===== src/rtl/gcm_ingress.sv =====
// gcm_ingress: packs a typed 32-bit word stream (IV/AAD/DATA/TAG) into
// 128-bit blocks for the gcm core, enforcing message ordering, the post-IV
// hash-key settle gap and zero-padding of short final blocks.
module gcm_ingress #(
  parameter int unsigned IV_WAIT = 24,
  parameter int unsigned IVW     = 3
) (
  input  logic         clk,
  input  logic         rst_n,
  input  logic         cfg_decrypt_i,
  input  logic         s_valid_i,
  output logic         s_ready_o,
  input  logic [31:0]  s_data_i,
  input  logic [1:0]   s_type_i,
  input  logic         s_last_i,
  input  logic         s_end_i,
  output logic         gcm_iv_vld_o,
  output logic         gcm_aad_vld_o,
  output logic         gcm_data_vld_o,
  output logic         gcm_tag_vld_o,
  output logic         gcm_end_o,
  output logic [127:0] gcm_data_o,
  output logic         busy_o,
  output logic         err_o
);

  localparam logic [2:0] S_IDLE = 3'd0;
  localparam logic [2:0] S_IV   = 3'd1;
  localparam logic [2:0] S_WAIT = 3'd2;
  localparam logic [2:0] S_BODY = 3'd3;
  localparam logic [2:0] S_FLSH = 3'd4;
  localparam logic [2:0] S_DROP = 3'd5;

  localparam int unsigned CW = (IV_WAIT > 1) ? $clog2(IV_WAIT) : 1;

  localparam logic [1:0] T_IV   = 2'd0;
  localparam logic [1:0] T_AAD  = 2'd1;
  localparam logic [1:0] T_DATA = 2'd2;
  localparam logic [1:0] T_TAG  = 2'd3;

  logic [2:0]    state;
  logic [127:0]  pack_q;
  logic [1:0]    widx;
  logic [CW-1:0] cnt;
  logic          live;
  logic          decrypt;
  logic          end_pend;
  logic          seg_open;
  logic [1:0]    cur_type;
  logic          tag_seen;

  logic [127:0]  blk;
  logic          accept;
  logic          closing;
  logic          iv_err;
  logic          body_err;

  assign s_ready_o = live && ((state == S_IDLE) || (state == S_IV) ||
                              (state == S_BODY) || (state == S_DROP));
  assign busy_o    = (state != S_IDLE);
  assign accept    = s_valid_i && s_ready_o;
  assign closing   = s_last_i || s_end_i;

  // IV words must be type 0 and the segment must close exactly on word IVW.
  assign iv_err = (s_type_i != T_IV) || (closing != (widx == 2'(IVW - 1)));

  // Body ordering: no IV, no type change inside a segment, non-decreasing
  // type across segments, TAG only when decrypting and only one block of it.
  assign body_err = (s_type_i == T_IV) ||
                    (seg_open && (s_type_i != cur_type)) ||
                    (!seg_open && (s_type_i < cur_type)) ||
                    ((s_type_i == T_TAG) && (!decrypt || tag_seen));

  // Block image with the incoming word inserted; a fresh block starts from zero
  // so unfilled lower words come out as padding.
  always_comb begin
    blk = (widx == 2'd0) ? '0 : pack_q;
    case (widx)
      2'd0: blk[127:96] = s_data_i;
      2'd1: blk[95:64]  = s_data_i;
      2'd2: blk[63:32]  = s_data_i;
      2'd3: blk[31:0]   = s_data_i;
    endcase
  end

  // s_ready_o must stay low during reset and for the first cycle after it.
  always_ff @(posedge clk or negedge rst_n) begin
    if (!rst_n) live <= 1'b0;
    else        live <= 1'b1;
  end

  // Message sequencer, packer and registered strobe generation.
  always_ff @(posedge clk or negedge rst_n) begin
    if (!rst_n) begin
      state          <= S_IDLE;
      pack_q         <= '0;
      widx           <= '0;
      cnt            <= '0;
      decrypt        <= 1'b0;
      end_pend       <= 1'b0;
      seg_open       <= 1'b0;
      cur_type       <= T_AAD;
      tag_seen       <= 1'b0;
      gcm_iv_vld_o   <= 1'b0;
      gcm_aad_vld_o  <= 1'b0;
      gcm_data_vld_o <= 1'b0;
      gcm_tag_vld_o  <= 1'b0;
      gcm_end_o      <= 1'b0;
      gcm_data_o     <= '0;
      err_o          <= 1'b0;
    end else begin
      gcm_iv_vld_o   <= 1'b0;
      gcm_aad_vld_o  <= 1'b0;
      gcm_data_vld_o <= 1'b0;
      gcm_tag_vld_o  <= 1'b0;
      gcm_end_o      <= 1'b0;
      err_o          <= 1'b0;
      case (state)
        S_IDLE, S_IV: begin
          if (accept) begin
            if (iv_err) begin
              err_o <= 1'b1;
              widx  <= '0;
              state <= s_end_i ? S_IDLE : S_DROP;
            end else begin
              if (state == S_IDLE) decrypt <= cfg_decrypt_i;
              if (closing) begin
                gcm_data_o   <= blk;
                gcm_iv_vld_o <= 1'b1;
                widx         <= '0;
                cnt          <= CW'(IV_WAIT - 1);
                end_pend     <= s_end_i;
                seg_open     <= 1'b0;
                cur_type     <= T_AAD;
                tag_seen     <= 1'b0;
                state        <= S_WAIT;
              end else begin
                pack_q <= blk;
                widx   <= widx + 2'd1;
                state  <= S_IV;
              end
            end
          end
        end
        S_WAIT: begin
          if (cnt == '0) begin
            if (end_pend) begin
              // IV-only message: end pulse lands exactly when BODY would open.
              gcm_end_o <= 1'b1;
              state     <= S_FLSH;
            end else begin
              state <= S_BODY;
            end
          end else begin
            cnt <= cnt - CW'(1);
          end
        end
        S_BODY: begin
          if (accept) begin
            if (body_err) begin
              err_o <= 1'b1;
              widx  <= '0;
              state <= s_end_i ? S_IDLE : S_DROP;
            end else begin
              cur_type <= s_type_i;
              seg_open <= !closing;
              if (closing || (widx == 2'd3)) begin
                gcm_data_o <= blk;
                widx       <= '0;
                case (s_type_i)
                  T_AAD:   gcm_aad_vld_o  <= 1'b1;
                  T_DATA:  gcm_data_vld_o <= 1'b1;
                  T_TAG: begin
                    gcm_tag_vld_o <= 1'b1;
                    tag_seen      <= 1'b1;
                  end
                  default: ;
                endcase
              end else begin
                pack_q <= blk;
                widx   <= widx + 2'd1;
              end
              if (s_end_i) state <= S_FLSH;
            end
          end
        end
        // FLSH spans two cycles: pulse gcm_end_o, then leave while it is high,
        // so s_ready_o stays low through the end pulse.
        S_FLSH: begin
          if (!gcm_end_o) gcm_end_o <= 1'b1;
          else            state     <= S_IDLE;
        end
        S_DROP: begin
          if (accept && s_end_i) state <= S_IDLE;
        end
        default: state <= S_IDLE;
      endcase
    end
  end

endmodule


===== config.mk =====
export PLATFORM = asap7
export DESIGN_NAME = gcm_ingress
export DESIGN_NICKNAME = d
export VERILOG_FILES = /design/src/rtl/gcm_ingress.sv
export SDC_FILE = /design/constraint.sdc
export NUM_CORES = 1
export LEC_CHECK = 0
export BUFFER_PORTS_ARGS = -buffer_cell BUFx2_ASAP7_75t_R
export CORE_ASPECT_RATIO = 1.4
export CORE_MARGIN = 2
export CORE_UTILIZATION = 50
export CORNER = TC
export CTS_BUF_LIST = BUFx4_ASAP7_75t_R BUFx8_ASAP7_75t_R
export DETAILED_ROUTE_END_ITERATION = 8
export GPL_TIMING_DRIVEN = 0
export HOLD_SLACK_MARGIN = 6.0
export PLACE_DENSITY = 0.79
export SYNTH_ARGS = -nofsm -noshare
export SYNTH_HDL_FRONTEND = slang
export SYNTH_SLANG_ARGS = --single-unit

===== constraint.sdc =====
# times in ps, capacitances in fF
create_clock -name clk -period 650 [get_ports clk]
set_input_delay 97.5 -clock clk [delete_from_list [all_inputs] [get_ports clk]]
set_output_delay 97.5 -clock clk [all_outputs]
set_load 1 [all_outputs]

; ---- Word-level counts from Yosys, hierarchy flattened
; Index checks and enable logic that the tools add are counted.
[classes]
n_mux = 88
order_cmp = 1
reduce_logical = 37
bitwise = 1
n_addsub = 2
n_eq_ne = 27
[ops]
columns = op, n
row1 = $mux W128, 13
row2 = $pmux W128 S2, 2
row3 = $mux W32, 4
row4 = $mux W1, 35
row5 = $mux W3, 10
row6 = $mux W2, 12
row7 = $mux W5, 4
row8 = $ne A2 B2 Y1 const B, 10
row9 = $pmux W3 S5, 1
row10 = $reduce_and A7 Y1, 2
row11 = $reduce_and A6 Y1, 2
row12 = $logic_or A1 B1 Y1, 10
row13 = $pmux W5 S2, 1
row14 = $eq A2 B2 Y1 const B, 4
row15 = $pmux W1 S2, 4
row16 = $pmux W2 S2, 2
row17 = $reduce_and A4 Y1, 2
row18 = $reduce_and A8 Y1, 1
row19 = $eq A3 B2 Y1 const B, 2
row20 = $eq A3 B3 Y1 const B, 2
row21 = $logic_and A1 B1 Y1, 6
row22 = $ne A2 B1 Y1 const B, 3
row23 = $reduce_bool A2 Y1, 3
row24 = $logic_not A5 Y1, 1
row25 = other kinds (16), 20
[word_totals]
reg_bits = 279
out_inout_bits = 136
wordCells = 173

; ---- Logic depth before layout (Yosys ltp)
; Gate-level depths: netlist of the first run.
[logic_depth]
depth_word = 9
depth_mapped = 11
depth_no_buf = 8

; ---- Least setup slack after synthesis of the first run
; OpenSTA, ideal clock, no wires.
[synth_timing]
kind = in2reg
start = input port s_type_i[0]
end = register gcm_data_o[56]
setup_ps = 18.8
path_slack_ps = 274.3
path_stages = 11
arrival_ps = 356.9
path_cell_list = BUFx3 -> OR2x2 -> AOI21x1 -> OR5x1 -> BUFx6f -> AO21x1 -> BUFx3 -> BUFx6f -> BUFx3 -> NAND2x1 -> OA21x2
[synth_between]
elab_chain_cells = 7
word_cells_on_any_way = 15
classes_between = order compare: 1 / eq/ne: 4 / reduce/logical: 10
[synth_rtl]
columns = item, line
row1 = start: declaration, 14  ; input logic [1:0] s_type_i,
row2 = $ne A2 B2 Y1, 70  ; (seg_open && (s_type_i != cur_type)) ||
row3 = $logic_and A1 B1 Y1, 70
row4 = $logic_or A1 B1 Y1, 69  ; assign body_err = (s_type_i == T_IV) ||
row5 = $logic_or A1 B1 Y1, 70
row6 = $logic_or A1 B1 Y1, 71  ; (!seg_open && (s_type_i < cur_type)) ||
row7 = $ne A2 B2 Y1 (no line), -
row8 = $reduce_and A7 Y1 (no line) *, -
row9 = end signal: assignment, 128  ; gcm_data_o <= blk;
row10 = end signal: assignment, 168  ; gcm_data_o <= blk;
row11 = end: declaration, 22  ; output logic [127:0] gcm_data_o,
; Mark *: on every way between the ends. The rest lies on a longest branch, timed or not.
; A chain may end at the register's enable or synchronous reset.

; ---- Worst setup path after layout of the first run
[layout_timing]
start = register widx[1]
end = register pack_q[114]
[layout_between]
elab_chain_cells = 7
word_cells_on_any_way = 18
classes_between = eq/ne: 5 / mux: 9 / reduce/logical: 4
[layout_rtl]
columns = item, line
row1 = start: declaration, 43  ; logic [1:0] widx;
row2 = start signal: assignment, 139  ; widx <= widx + 2'd1;
row3 = start signal: assignment, 181  ; widx <= widx + 2'd1;
row4 = $logic_not A2 Y1, "77, 78"
row5 = $mux W128, 77  ; blk = (widx == 2'd0) ? '0 : pack_q;
row6 = $mux W32, 78  ; case (widx)
row7 = $mux W128 (on tied branches), "167, 127"
row8 = $mux W128 (on tied branches), "160, 121"
row9 = $mux W128 (on tied branches), "159, 120"
row10 = $pmux W128 S2, 118  ; case (state)
row11 = end signal: assignment, 138  ; pack_q <= blk;
row12 = end signal: assignment, 180  ; pack_q <= blk;
row13 = end: declaration, 42  ; logic [127:0] pack_q;
; Several ways; a longest one is shown, not always the timed one. The select of a mux whose other input is x is not followed.

==> results.yml, run 1 <==
worst_setup_path:
  slowest_stage: "DFFASRHQNx1"
  crit_required_ps: 717
  worstPathCellList: "INVx1 > AND3x1 > OA21x2 > AO32x1 > BUFx2 > BUFx2 > AND4x1 > AO21x2"
  start_kind: "register"
  cp.arrival_ps: 477
  crit_buf_inv: 3
  crit_fanout: 10
  endpoint_kind: "register"
  critPathMaxStageDelay_ps: 75
  crit_family: "buffers and inverters"
  setup.worst_path.class: "reg2reg"
  crit_top_cell: "BUFx2"
cells_and_area:
  antenna_cells: 0
  final_util_pct: 60.3
  n_fill_cell: 2230
  area_growth_pct: 18.7
  final_area_um2: 255
  final_cells: 2208
  fin_nets: 2043
  drive_gt1_share_pct: 37.0
synth:
  synthArstFlopShare_pct: 100
  yosys_warnings: 1
  syn_area_per_cell_um2: 0.142
  ys.flop_type: "DFFASRHQNx1"
  syn_inst: 1515
  netlist_area_um2: 215
  synth.distinct_cells: 37
  synth_seq_cells: 279
  yosysSeqAreaShare_pct: 49.2
drt:
  num_vias: 16185
  drt-initial-drc-count: 410
  m4_length_um: 762
  vias_per_cell: 7.33
  wl_per_cell_um: 2.48
  routed_wl_um: 5470
  wl_m3_um: 2810
  first_pass_iters: 4
  post-route-drc-count: 0
  antenna_left: 0
  m2_length_um: 1660
placement:
  dp.cells: 2150
  io_buffers: 173
  placed_area_um2: 247
  gp_congestion: 0.608
  place_hpwl_um: 4230
global_routing:
  grt_max_degree: 95
  grt_use_total_pct: 10.5
  grt_first_pass_wirelength_um: 8300
  grt_pass1_vias: 14654
  overflow: 0
clock_tree:
  cts_setup_buffers: 0
  clockBufferDepth: 3
  ctsHtreeMaxLevel: 1
  post_cts_resized: 0
  cts.sinks: 279
  numCtsBuffers: 31
  worstSkewPairLatency_ps: 88
  cts-root-buf: "BUFx8"
  tritoncts: "built"
  path_clk_slew_ps: 16
  ctsHoldBuffers: 0
status:
  outcome: "completed"
die:
  die_w_um: 21.5
  pin_count: 176
  rows: 90
  core_region_area_um2: 424
  die_h_um: 28.5
  initial_core_util_pct: 50.7
  dieArea_um2: 614
sta:
  max-slew-margin-rel_pct: 29.1
  setup_viol: 0
  drv_slew: 0
  holdWs_ps: 11.1
  hold_viol_final: 0
  worstMarginPinSlew_ps: 227
  post-route-period-util_pct: 63.0
  min_period_ps: 410
  rsz0062_at_grt: "false"
  max_freq_ghz: 2.44
  fin_worst_skew_ps: 6.59
  tns_ps: 0
job:
  maxCapViolations: 0
power:
  power_per_cell_area_mw_per_mm2: 10600
  p_leak_nw: 197
  ir_worst_vdd_uv: 3190
min_path:
  hold_path_class: "in2async"
worst register-to-register path: stages (launching register included):
cell and delay (ps):
DFFASRHQNx1 75, INVx1 46, AND3x1 50, OA21x2 34, AO32x1 42, BUFx2 45, BUFx2 42, AND4x1 37
AO21x2 18
Yosys cell counts, types with 2 or more instances:
cell type      n  area share [%]
OAI21x1       81             4.4
INVx1        257             5.2
NAND2x1       67             2.7
OR4x1          4            0.19
OAI22x1       32             2.2
BUFx3         11            0.45
NAND3x1        2            0.15
OA211x2       35             1.9
AOI22x1        3            0.20
AO21x2        30             1.4
BUFx6f         8            0.54
OR2x2         78             3.2
AO32x1         4            0.22
AND4x1        37             1.8
INVx2          2           0.054
OR3x1         26             1.1
AO22x1        32             2.0
AND5x1         5            0.27
OR5x1          2            0.11
AO21x1        99             4.0
AND2x2        12            0.49
NOR2x1         9            0.37
DFFASRHQNx1  279              49
BUFx2         99             3.4
AOI21x1       39             2.1
AND3x1        19            0.77
OA21x2       233              11
area by class of cell:
cell class / instances / area [um^2] / area share, %
multi-input combinational: 856 / 88.2 / 34.5
tie: 280 / 12.2 / 4.80
clock inverter: 9 / 0.554 / 0.217
timing repair buffer: 176 / 14.0 / 5.49
clock buffer: 49 / 8.28 / 3.24
inverter: 259 / 11.4 / 4.45
sequential: 279 / 106 / 41.4
tap: 180 / 5.25 / 2.06
buffer: 120 / 9.72 / 3.81
layout by cell type (no fill, tap or decap), drive strengths merged, types with 2 or more instances in the layout:
cell type / Yosys / layout
AND2: 13 / 13
AND3: 19 / 19
AND4: 37 / 37
AND5: 5 / 5
AO21: 129 / 129
AO22: 32 / 32
AO32: 4 / 4
AOI21: 39 / 39
AOI22: 3 / 3
BUF: 120 / 345
DFFASRHQN: 279 / 279
INV: 259 / 268
NAND2: 68 / 68
NAND3: 2 / 2
NOR2: 9 / 9
OA21: 233 / 233
OA211: 35 / 35
OAI21: 81 / 81
OAI22: 32 / 32
OR2: 78 / 78
OR3: 27 / 27
OR4: 4 / 4
OR5: 2 / 2
TIEHI: 1 / 280
stage by stage:
stage / power [W] / setup WS, ps
2_1_floorplan: 0.00200 / 274
3_3_place_gp: 0.00226 / -155
3_5_place_dp: 0.00228 / 211
4_1_cts: 0.00271 / 244
5_1_grt: 0.00280 / 232
6_report: 0.00271 / 240
path summary, 6_finish.rpt:
check | depth (start not counted) | slack, ps | startpoint | to
min | 1 | 11 | rst_n | gcm_data_o[114]$_DFFE_PN0P_
max reg2reg | 8 | 240 | widx[1]$_DFFE_PN0P_ | pack_q[114]$_DFFE_PN0P_
max | 8 | 240 | widx[1]$_DFFE_PN0P_ | pack_q[114]$_DFFE_PN0P_
min reg2reg | 1 | 57 | cnt[4]$_DFFE_PN0P_ | cnt[4]$_DFFE_PN0P_
max in group asynchronous | 2 | 471 | rst_n | cur_type[0]$_DFFE_PN1P_
min in group clk | 2 | 30 | cfg_decrypt_i | decrypt$_DFFE_PN0P_
report_power, final:
part           internal [W]  switching, W  total (W)
Combinational      0.000650      0.000638    0.00129
Clock              0.000247      0.000182   0.000429
Sequential         0.000847      0.000147   0.000993
Total               0.00174      0.000967    0.00271
per-layer routing:
layer | GRT usage (%) | vias up | part of all wire, %
M1 | - | 5740 | -
M2 | 22.2 | 8973 | 30
M3 | 22.5 | 1288 | 51
M4 | 3.36 | 182 | 14
M5 | 2.92 | 2 | 4.2
M6 | 0 | 0 | 0
M7 | 0 | - | 0
kinds of logic after synthesis:
logic type | Yosys count | share of synthesized area [%]
AND/OR/NAND/NOR | 264 | 11.2
other | 1 | 0.0203
XOR/XNOR | 1 | 0.0746
adder cells (fa/ha/maj) | 1 | 0.0610
buffers and inverters | 379 | 9.80
AO/OA/AOI/OAI | 590 | 29.6
flip-flops | 279 | 49.2
registers in the layout, indices dropped and copies added (netlist names):
name            count
gcm_data_o        128
pack_q            128
cnt                 5
state               3
cur_type            2
widx                2
decrypt             1
end_pend            1
err_o               1
gcm_aad_vld_o       1
gcm_data_vld_o      1
gcm_end_o           1
gcm_iv_vld_o        1
gcm_tag_vld_o       1
live                1
seg_open            1
tag_seen            1
(Power assumes the default switching activity.)
==> run 2: changes to the inputs <==
--- a/config.mk
+++ b/config.mk
@@ -14,7 +14,7 @@
 export DETAILED_ROUTE_END_ITERATION = 8
 export GPL_TIMING_DRIVEN = 0
 export HOLD_SLACK_MARGIN = 6.0
-export PLACE_DENSITY = 0.79
+export PLACE_DENSITY = 0.82
 export SYNTH_ARGS = -nofsm -noshare
 export SYNTH_HDL_FRONTEND = slang
 export SYNTH_SLANG_ARGS = --single-unit
==> constraint.sdc (replaced) <==
# times in ps, capacitances in fF
create_clock -name clk -period 340 [get_ports clk]
set_input_delay 51 -clock clk [delete_from_list [all_inputs] [get_ports clk]]
set_output_delay 51 -clock clk [all_outputs]
set_load 1 [all_outputs]
==> run 2 against run 1 <==
Against the previous run: the run now ends with setup timing unresolved; routed wire length rose by 2.9%; cell count is 2.5% higher; hold slack got worse by 2.2 ps; sequential share of layout area fell by 1.2 points; first-iteration DRC count decreased by 1.7%; critical path depth increased by 2; register-to-register slack worse by 250 ps; die area stayed put; maximum frequency grew 17%; power grew 97%; combinational power rose by 110%.
==> results.yml, run 2 (synthesized netlist as in run 1, its figures left out) <==
clock_tree:
  worstSkewPairLatency_ps: 89
  path_clk_slew_ps: 16
  clockBufferDepth: 3
  cts-root-buf: "BUFx8"
  numCtsBuffers: 31
  cts.sinks: 279
  tritoncts: "built"
  ctsHtreeMaxLevel: 1
cells_and_area:
  final_util_pct: 62.1
  mostFrequentLayoutCells: "280 x TIEHIx1, 279 x DFFASRHQNx1, 257 x BUFx2"
  antenna_cells: 0
  fin_nets: 2104
  drive_gt1_share_pct: 39.1
  reg_top3: "gcm_data_o (128), pack_q (128), cnt (5)"
  area_growth_pct: 22.4
  layout_commonest_cell: "TIEHIx1"
drt:
  wl_m3_um: 2940
  vias_per_cell: 7.30
  m2_length_um: 1660
  num_vias: 16515
  antenna_left: 0
  routed_wl_um: 5620
  post-route-drc-count: 0
  m4_length_um: 819
  wl_per_cell_um: 2.48
  first_pass_iters: 4
  drt-initial-drc-count: 403
worst_setup_path:
  cp.arrival_ps: 418
  crit_fanout: 7
  critPathMaxStageDelay_ps: 61
  slowest_stage: "DFFASRHQNx1"
  start_kind: "register"
  worstPathCellList: "BUFx6f > OR3x2 > OR5x1 > BUFx6f > AO21x1 > BUFx6f > BUFx12f > BUFx12f > BUFx12f > AOI21x1"
  endpoint_kind: "register"
  crit_family: "buffers and inverters"
  crit_required_ps: 406
  crit_buf_inv: 6
  setup.worst_path.class: "reg2reg"
die:
  initial_core_util_pct: 50.7
  die_h_um: 28.5
  rows: 90
  pin_count: 176
  dieArea_um2: 614
  die_w_um: 21.5
  core_region_area_um2: 424
sta:
  fin_worst_skew_ps: 8.22
  worst_slack_ps: -11.6
  max-slew-margin-rel_pct: 28.5
  tns_ps: -363
  min_period_ps: 352
  worstMarginPinSlew_ps: 229
  hold_viol_final: 0
  setup_viol: 76
  max_freq_ghz: 2.84
  drv_slew: 0
  post-route-period-util_pct: 103
  rsz0062_at_grt: "true"
placement:
  place_hpwl_um: 4210
  io_buffers: 173
  gp_congestion: 0.613
  place_ws_ps: -55.5
power:
  p_leak_nw: 213
  power_per_cell_area_mw_per_mm2: 20300
  ir_worst_vdd_uv: 7090
status:
  outcome: "complete, but fails checks"
  violations: "setup timing"
min_path:
  hold_path_class: "in2reg"
global_routing:
  grt_first_pass_wirelength_um: 8390
  grt_use_total_pct: 10.6
  grt_max_degree: 94
  overflow: 0
  grt_pass1_vias: 14900
job:
  maxCapViolations: 0
[run 2: cell count changes in the layout (fill, tap and decap cells not counted), moves of 6 or more]
cell,change
BUFx6f,+31
BUFx3,+25
BUFx2,-14
BUFx4f,+13
BUFx8,-9
BUFx12f,+6
[run 2: layout make-up]
class | instances | area (um^2)
clock buffer | 43 | 7.01
inverter | 259 | 11.4
clock inverter | 9 | 0.583
fill | 2100 | 161
sequential | 279 | 106
multi-input combinational | 856 | 88.5
buffer | 118 | 12.8
timing repair buffer | 239 | 19.7
tie | 280 | 12.2
tap | 180 | 5.25
[run 2: power by group]
group	total (W)	leakage, nW	switching [W]	internal, W
clock	0.000744	9.99	0.000344	0.000400
sequential	0.00190	49.0	0.000281	0.00162
combinational	0.00269	154	0.00128	0.00141
[run 2: metal layers]
metal	GRT usage [%]	vias to the layer above	part of all wire, %
M1	-	5856	-
M2	22.3	9143	30
M3	23.1	1344	52
M4	3.32	170	15
M5	2.84	2	3.6
M6	0	0	0
M7	0	-	0
[run 2: timing repair]
| item | CTS | global route |
|---|---|---|
| endpoints found under the hold margin | 62 | 5 |
| endpoints found under the setup margin | 257 | 194 |
| hold buffers | 24 | 5 |
| gates cloned | 1 | 5 |
| gates resized for setup | 63 | 74 |
| setup buffers | 14 | 14 |
| pin swaps | 6 | 5 |
[run 2: per-stage QoR]
step | total power, W | cell area [um^2] | hold slack (ps) | std cells
after global routing | 0.00549 | 263 | 6.12 | 2263
final | 0.00533 | 263 | 8.88 | 2263
after global placement | 0.00433 | 245 | 56.3 | 2147
after detailed placement | 0.00437 | 247 | 57.6 | 2150
after CTS | 0.00520 | 259 | 6.01 | 2240
after floorplan | 0.00383 | 227 | 24.3 | 1794
[run 2: path summary, 6_finish.rpt]
check,from,endpoint,slack [ps],depth (start not counted)
min reg2reg,gcm_data_o[100]$_DFFE_PN0P_,gcm_data_o[100]$_DFFE_PN0P_,58,1
max reg2reg,state[0]$_DFFE_PN0P_,gcm_data_o[126]$_DFFE_PN0P_,-12,10
min in group asynchronous,rst_n,pack_q[117]$_DFFE_PN0P_,18,4
min,s_end_i,state[0]$_DFFE_PN0P_,9,3
max in group asynchronous,rst_n,cur_type[0]$_DFFE_PN1P_,192,4
max,state[0]$_DFFE_PN0P_,gcm_data_o[126]$_DFFE_PN0P_,-12,10
[run 2: worst min-delay path, delay by kind of cell]
family / cells / cell delay, ps
AO/OA/AOI/OAI: 2 / 39
buffers and inverters: 1 / 21
==> run 3: changes to the inputs <==
--- a/config.mk
+++ b/config.mk
@@ -5,6 +5,7 @@
 export SDC_FILE = /design/constraint.sdc
 export NUM_CORES = 1
 export LEC_CHECK = 0
+export ABC_AREA = 1
 export BUFFER_PORTS_ARGS = -buffer_cell BUFx2_ASAP7_75t_R
 export CORE_ASPECT_RATIO = 1.4
 export CORE_MARGIN = 2
@@ -12,9 +13,10 @@
 export CORNER = TC
 export CTS_BUF_LIST = BUFx4_ASAP7_75t_R BUFx8_ASAP7_75t_R
 export DETAILED_ROUTE_END_ITERATION = 8
+export GPL_ROUTABILITY_DRIVEN = 0
 export GPL_TIMING_DRIVEN = 0
 export HOLD_SLACK_MARGIN = 6.0
-export PLACE_DENSITY = 0.82
+export PLACE_DENSITY = 0.84
 export SYNTH_ARGS = -nofsm -noshare
 export SYNTH_HDL_FRONTEND = slang
 export SYNTH_SLANG_ARGS = --single-unit
==> run 3 against run 2 <==
Against the previous run: the run now ends clean; register-to-register slack improved by 12 ps; power decreased by 9.3%; synthesized cell count increased by 17%; largest power group unchanged; critical path type unchanged; setup slack improved by 12 ps; non-clock buffer count increased by 4; die area increased by 21%; cell count increased by 12%; hold slack improved by 4.4 ps; design area increased by 21%; synthesized area increased by 25%; global-route usage decreased by 0.49 points; combinational power decreased by 1%.
==> results.yml, run 3 <==
drt:
  m2_length_um: 1900
  wl_m3_um: 3530
  vias_per_cell: 7.13
  wl_per_cell_um: 2.53
  drt-initial-drc-count: 363
  maxUsedRoutingLayer: "M5"
  antenna_left: 0
  first_pass_iters: 6
  routed_wl_um: 6400
  post-route-drc-count: 0
  m4_length_um: 724
  num_vias: 18030
sta:
  fin_worst_skew_ps: 5.42
  worstMarginPinSlew_ps: 237
  hold_viol_final: 0
  worst_slack_ps: 0.445
  post-route-period-util_pct: 99.9
  min_period_ps: 340
  max_freq_ghz: 2.95
  drv_slew: 0
  setup_viol: 0
  max-slew-margin-rel_pct: 25.9
  rsz0062_at_grt: "true"
worst_setup_path:
  critPathLaunch: "state[2]$_DFFE_PN0P_"
  rrSetupSlack_ps: 0.4
  r2r-end: "pack_q[105]$_DFFE_PN0P_"
  endpoint_kind: "register"
  crit_required_ps: 407
  rr_worst_depth: 8
  cp.arrival_ps: 407
  start_kind: "register"
  r2r_start: "state[2]$_DFFE_PN0P_"
  crit_fanout: 10
  setup.worst_path.class: "reg2reg"
synth:
  syn_inst: 1772
  synth_area_leaders: "DFFASRHQNx1 39%, NAND3x1 13%, OAI21x1 12%"
  synthArstFlopShare_pct: 100
  yosys.area.top_type: "DFFASRHQNx1"
  synth.top_cells.by_count: "287 x INVx1, 279 x DFFASRHQNx1, 275 x OAI21x1, 223 x NAND3x1, 186 x NAND2x1"
  synth.distinct_cells: 34
  ys.flop_type: "DFFASRHQNx1"
  synth_seq_cells: 279
  yosysSeqAreaShare_pct: 39.3
  netlist_area_um2: 269
  yosys_warnings: 1
  syn_area_per_cell_um2: 0.152
  yosysTopAreaCellShare_pct: 39.3
  synth_most_common_cell: "INVx1"
clock_tree:
  path_clk_slew_ps: 16
  clockBufferDepth: 3
  worstSkewPairLatency_ps: 87
  cts-root-buf: "BUFx8"
  numCtsBuffers: 31
  cts.sinks: 279
  tritoncts: "built"
  ctsHtreeMaxLevel: 1
global_routing:
  grt_first_pass_wirelength_um: 9610
  grt_pass1_vias: 16631
  overflow: 0
  grt_use_total_pct: 10.1
  grt_max_degree: 102
die:
  die_w_um: 23.6
  dieArea_um2: 742
  initial_core_util_pct: 50.5
  die_h_um: 31.4
  core_region_area_um2: 533
  rows: 101
  pin_count: 176
cells_and_area:
  final_util_pct: 59.8
  layout_commonest_cell: "INVx1"
  area_growth_pct: 18.4
  drive_gt1_share_pct: 24.8
  fin_nets: 2342
  antenna_cells: 0
  reg_top3: "gcm_data_o (128), pack_q (128), cnt (5)"
  mostFrequentLayoutCells: "285 x INVx1, 280 x TIEHIx1, 279 x DFFASRHQNx1"
job:
  maxCapViolations: 0
placement:
  place_hpwl_um: 4780
  io_buffers: 174
  place_ws_ps: -57.9
power:
  p_leak_nw: 247
  ir_worst_vdd_uv: 6020
  power_per_cell_area_mw_per_mm2: 15200
status:
  outcome: "completed"
min_path:
  hold_path_class: "in2async"
-- run 3: changes by cell type in the layout (fill, tap and decap cells not counted), sizes merged, moves of 36 or more --
| cell | change |
|---|---|
| AO21 | -91 |
| NOR2 | +44 |
| AND4 | -36 |
| OA21 | -230 |
| NAND3 | +258 |
| AO22 | +64 |
| OAI21 | +194 |
| OR2 | -77 |
| NAND2 | +219 |
-- run 3: how the worst max path moves through the flow --
stage | to | slack [ps] | depth (start not counted)
after floorplan | gcm_data_o[86]$_DFFE_PN0P_ | 0.5 | 11
after global placement | cur_type[0]$_DFFE_PN1P_ | -445 | 1
after detailed placement | gcm_data_o[54]$_DFFE_PN0P_ | -58 | 11
after CTS | gcm_data_o[80]$_DFFE_PN0P_ | 0.4 | 13
after global routing | pack_q[52]$_DFFE_PN0P_ | -5 | 10
final | pack_q[105]$_DFFE_PN0P_ | 0.4 | 8
-- run 3: report_power, final --
group,switching (W),leakage [nW],total [W],internal [W]
clock network,0.000349,11.8,0.000836,0.000488
registers,0.000133,41.4,0.00135,0.00122
logic,0.00177,194,0.00265,0.000874
-- run 3: cells by family after synthesis --
logic type / Yosys count / share of synthesized area, %
DFF: 279 / 39.3
AOI/OAI and AO/OA: 426 / 18.6
and+or+nand+nor: 628 / 31.7
other: 1 / 0.0163
buffers and inverters: 436 / 10.3
adders and majority gates: 1 / 0.0488
xor gates and xnor gates: 1 / 0.0596
-- run 3: area by class of cell --
class / count / area (um^2)
fillers: 2454 / 214
multi-input cells: 1056 / 136
flip-flops and latches: 279 / 106
repair buffers: 218 / 19.5
plain buffers: 143 / 17.7
inverters: 293 / 13.0
tie cells: 280 / 12.2
clock buffers: 54 / 8.72
well taps: 202 / 5.89
clock inverters: 2 / 0.131
-- run 3: layer usage --
metal	vias up	GRT usage, %
M7	-	0
M5	0	2.57
M4	178	2.39
M1	6454	-
M6	0	0
M3	1240	23.1
M2	10158	20.7
-- run 3: repair_timing --
item,CTS,global route
gates cloned,4,6
hold buffers,8,0
endpoints found under the setup margin,258,251
setup buffers,14,9
pin swaps,4,25
hold endpoints to repair,38,0
resized for setup,61,91
-- run 3: worst max-delay path: stages (launching register included) --
cell         delay [ps]
DFFASRHQNx1          74
INVx2                26
AOI21x1              27
OA21x2               26
BUFx2                26
BUFx2                45
BUFx2                54
OAI21x1              18
NAND2x1              15
-- run 3: through the flow --
stage	cell area (um^2)	setup TNS (ps)	hold WS, ps	cells	total power [W]
after floorplan	281	0	24.3	2051	0.00343
after global placement	300	-71626	58.7	2427	0.00385
after detailed placement	301	-10767	58.5	2430	0.00390
after CTS	314	0	8.64	2512	0.00478
after global routing	319	-220	10.7	2527	0.00499
final	319	0	13.2	2527	0.00484
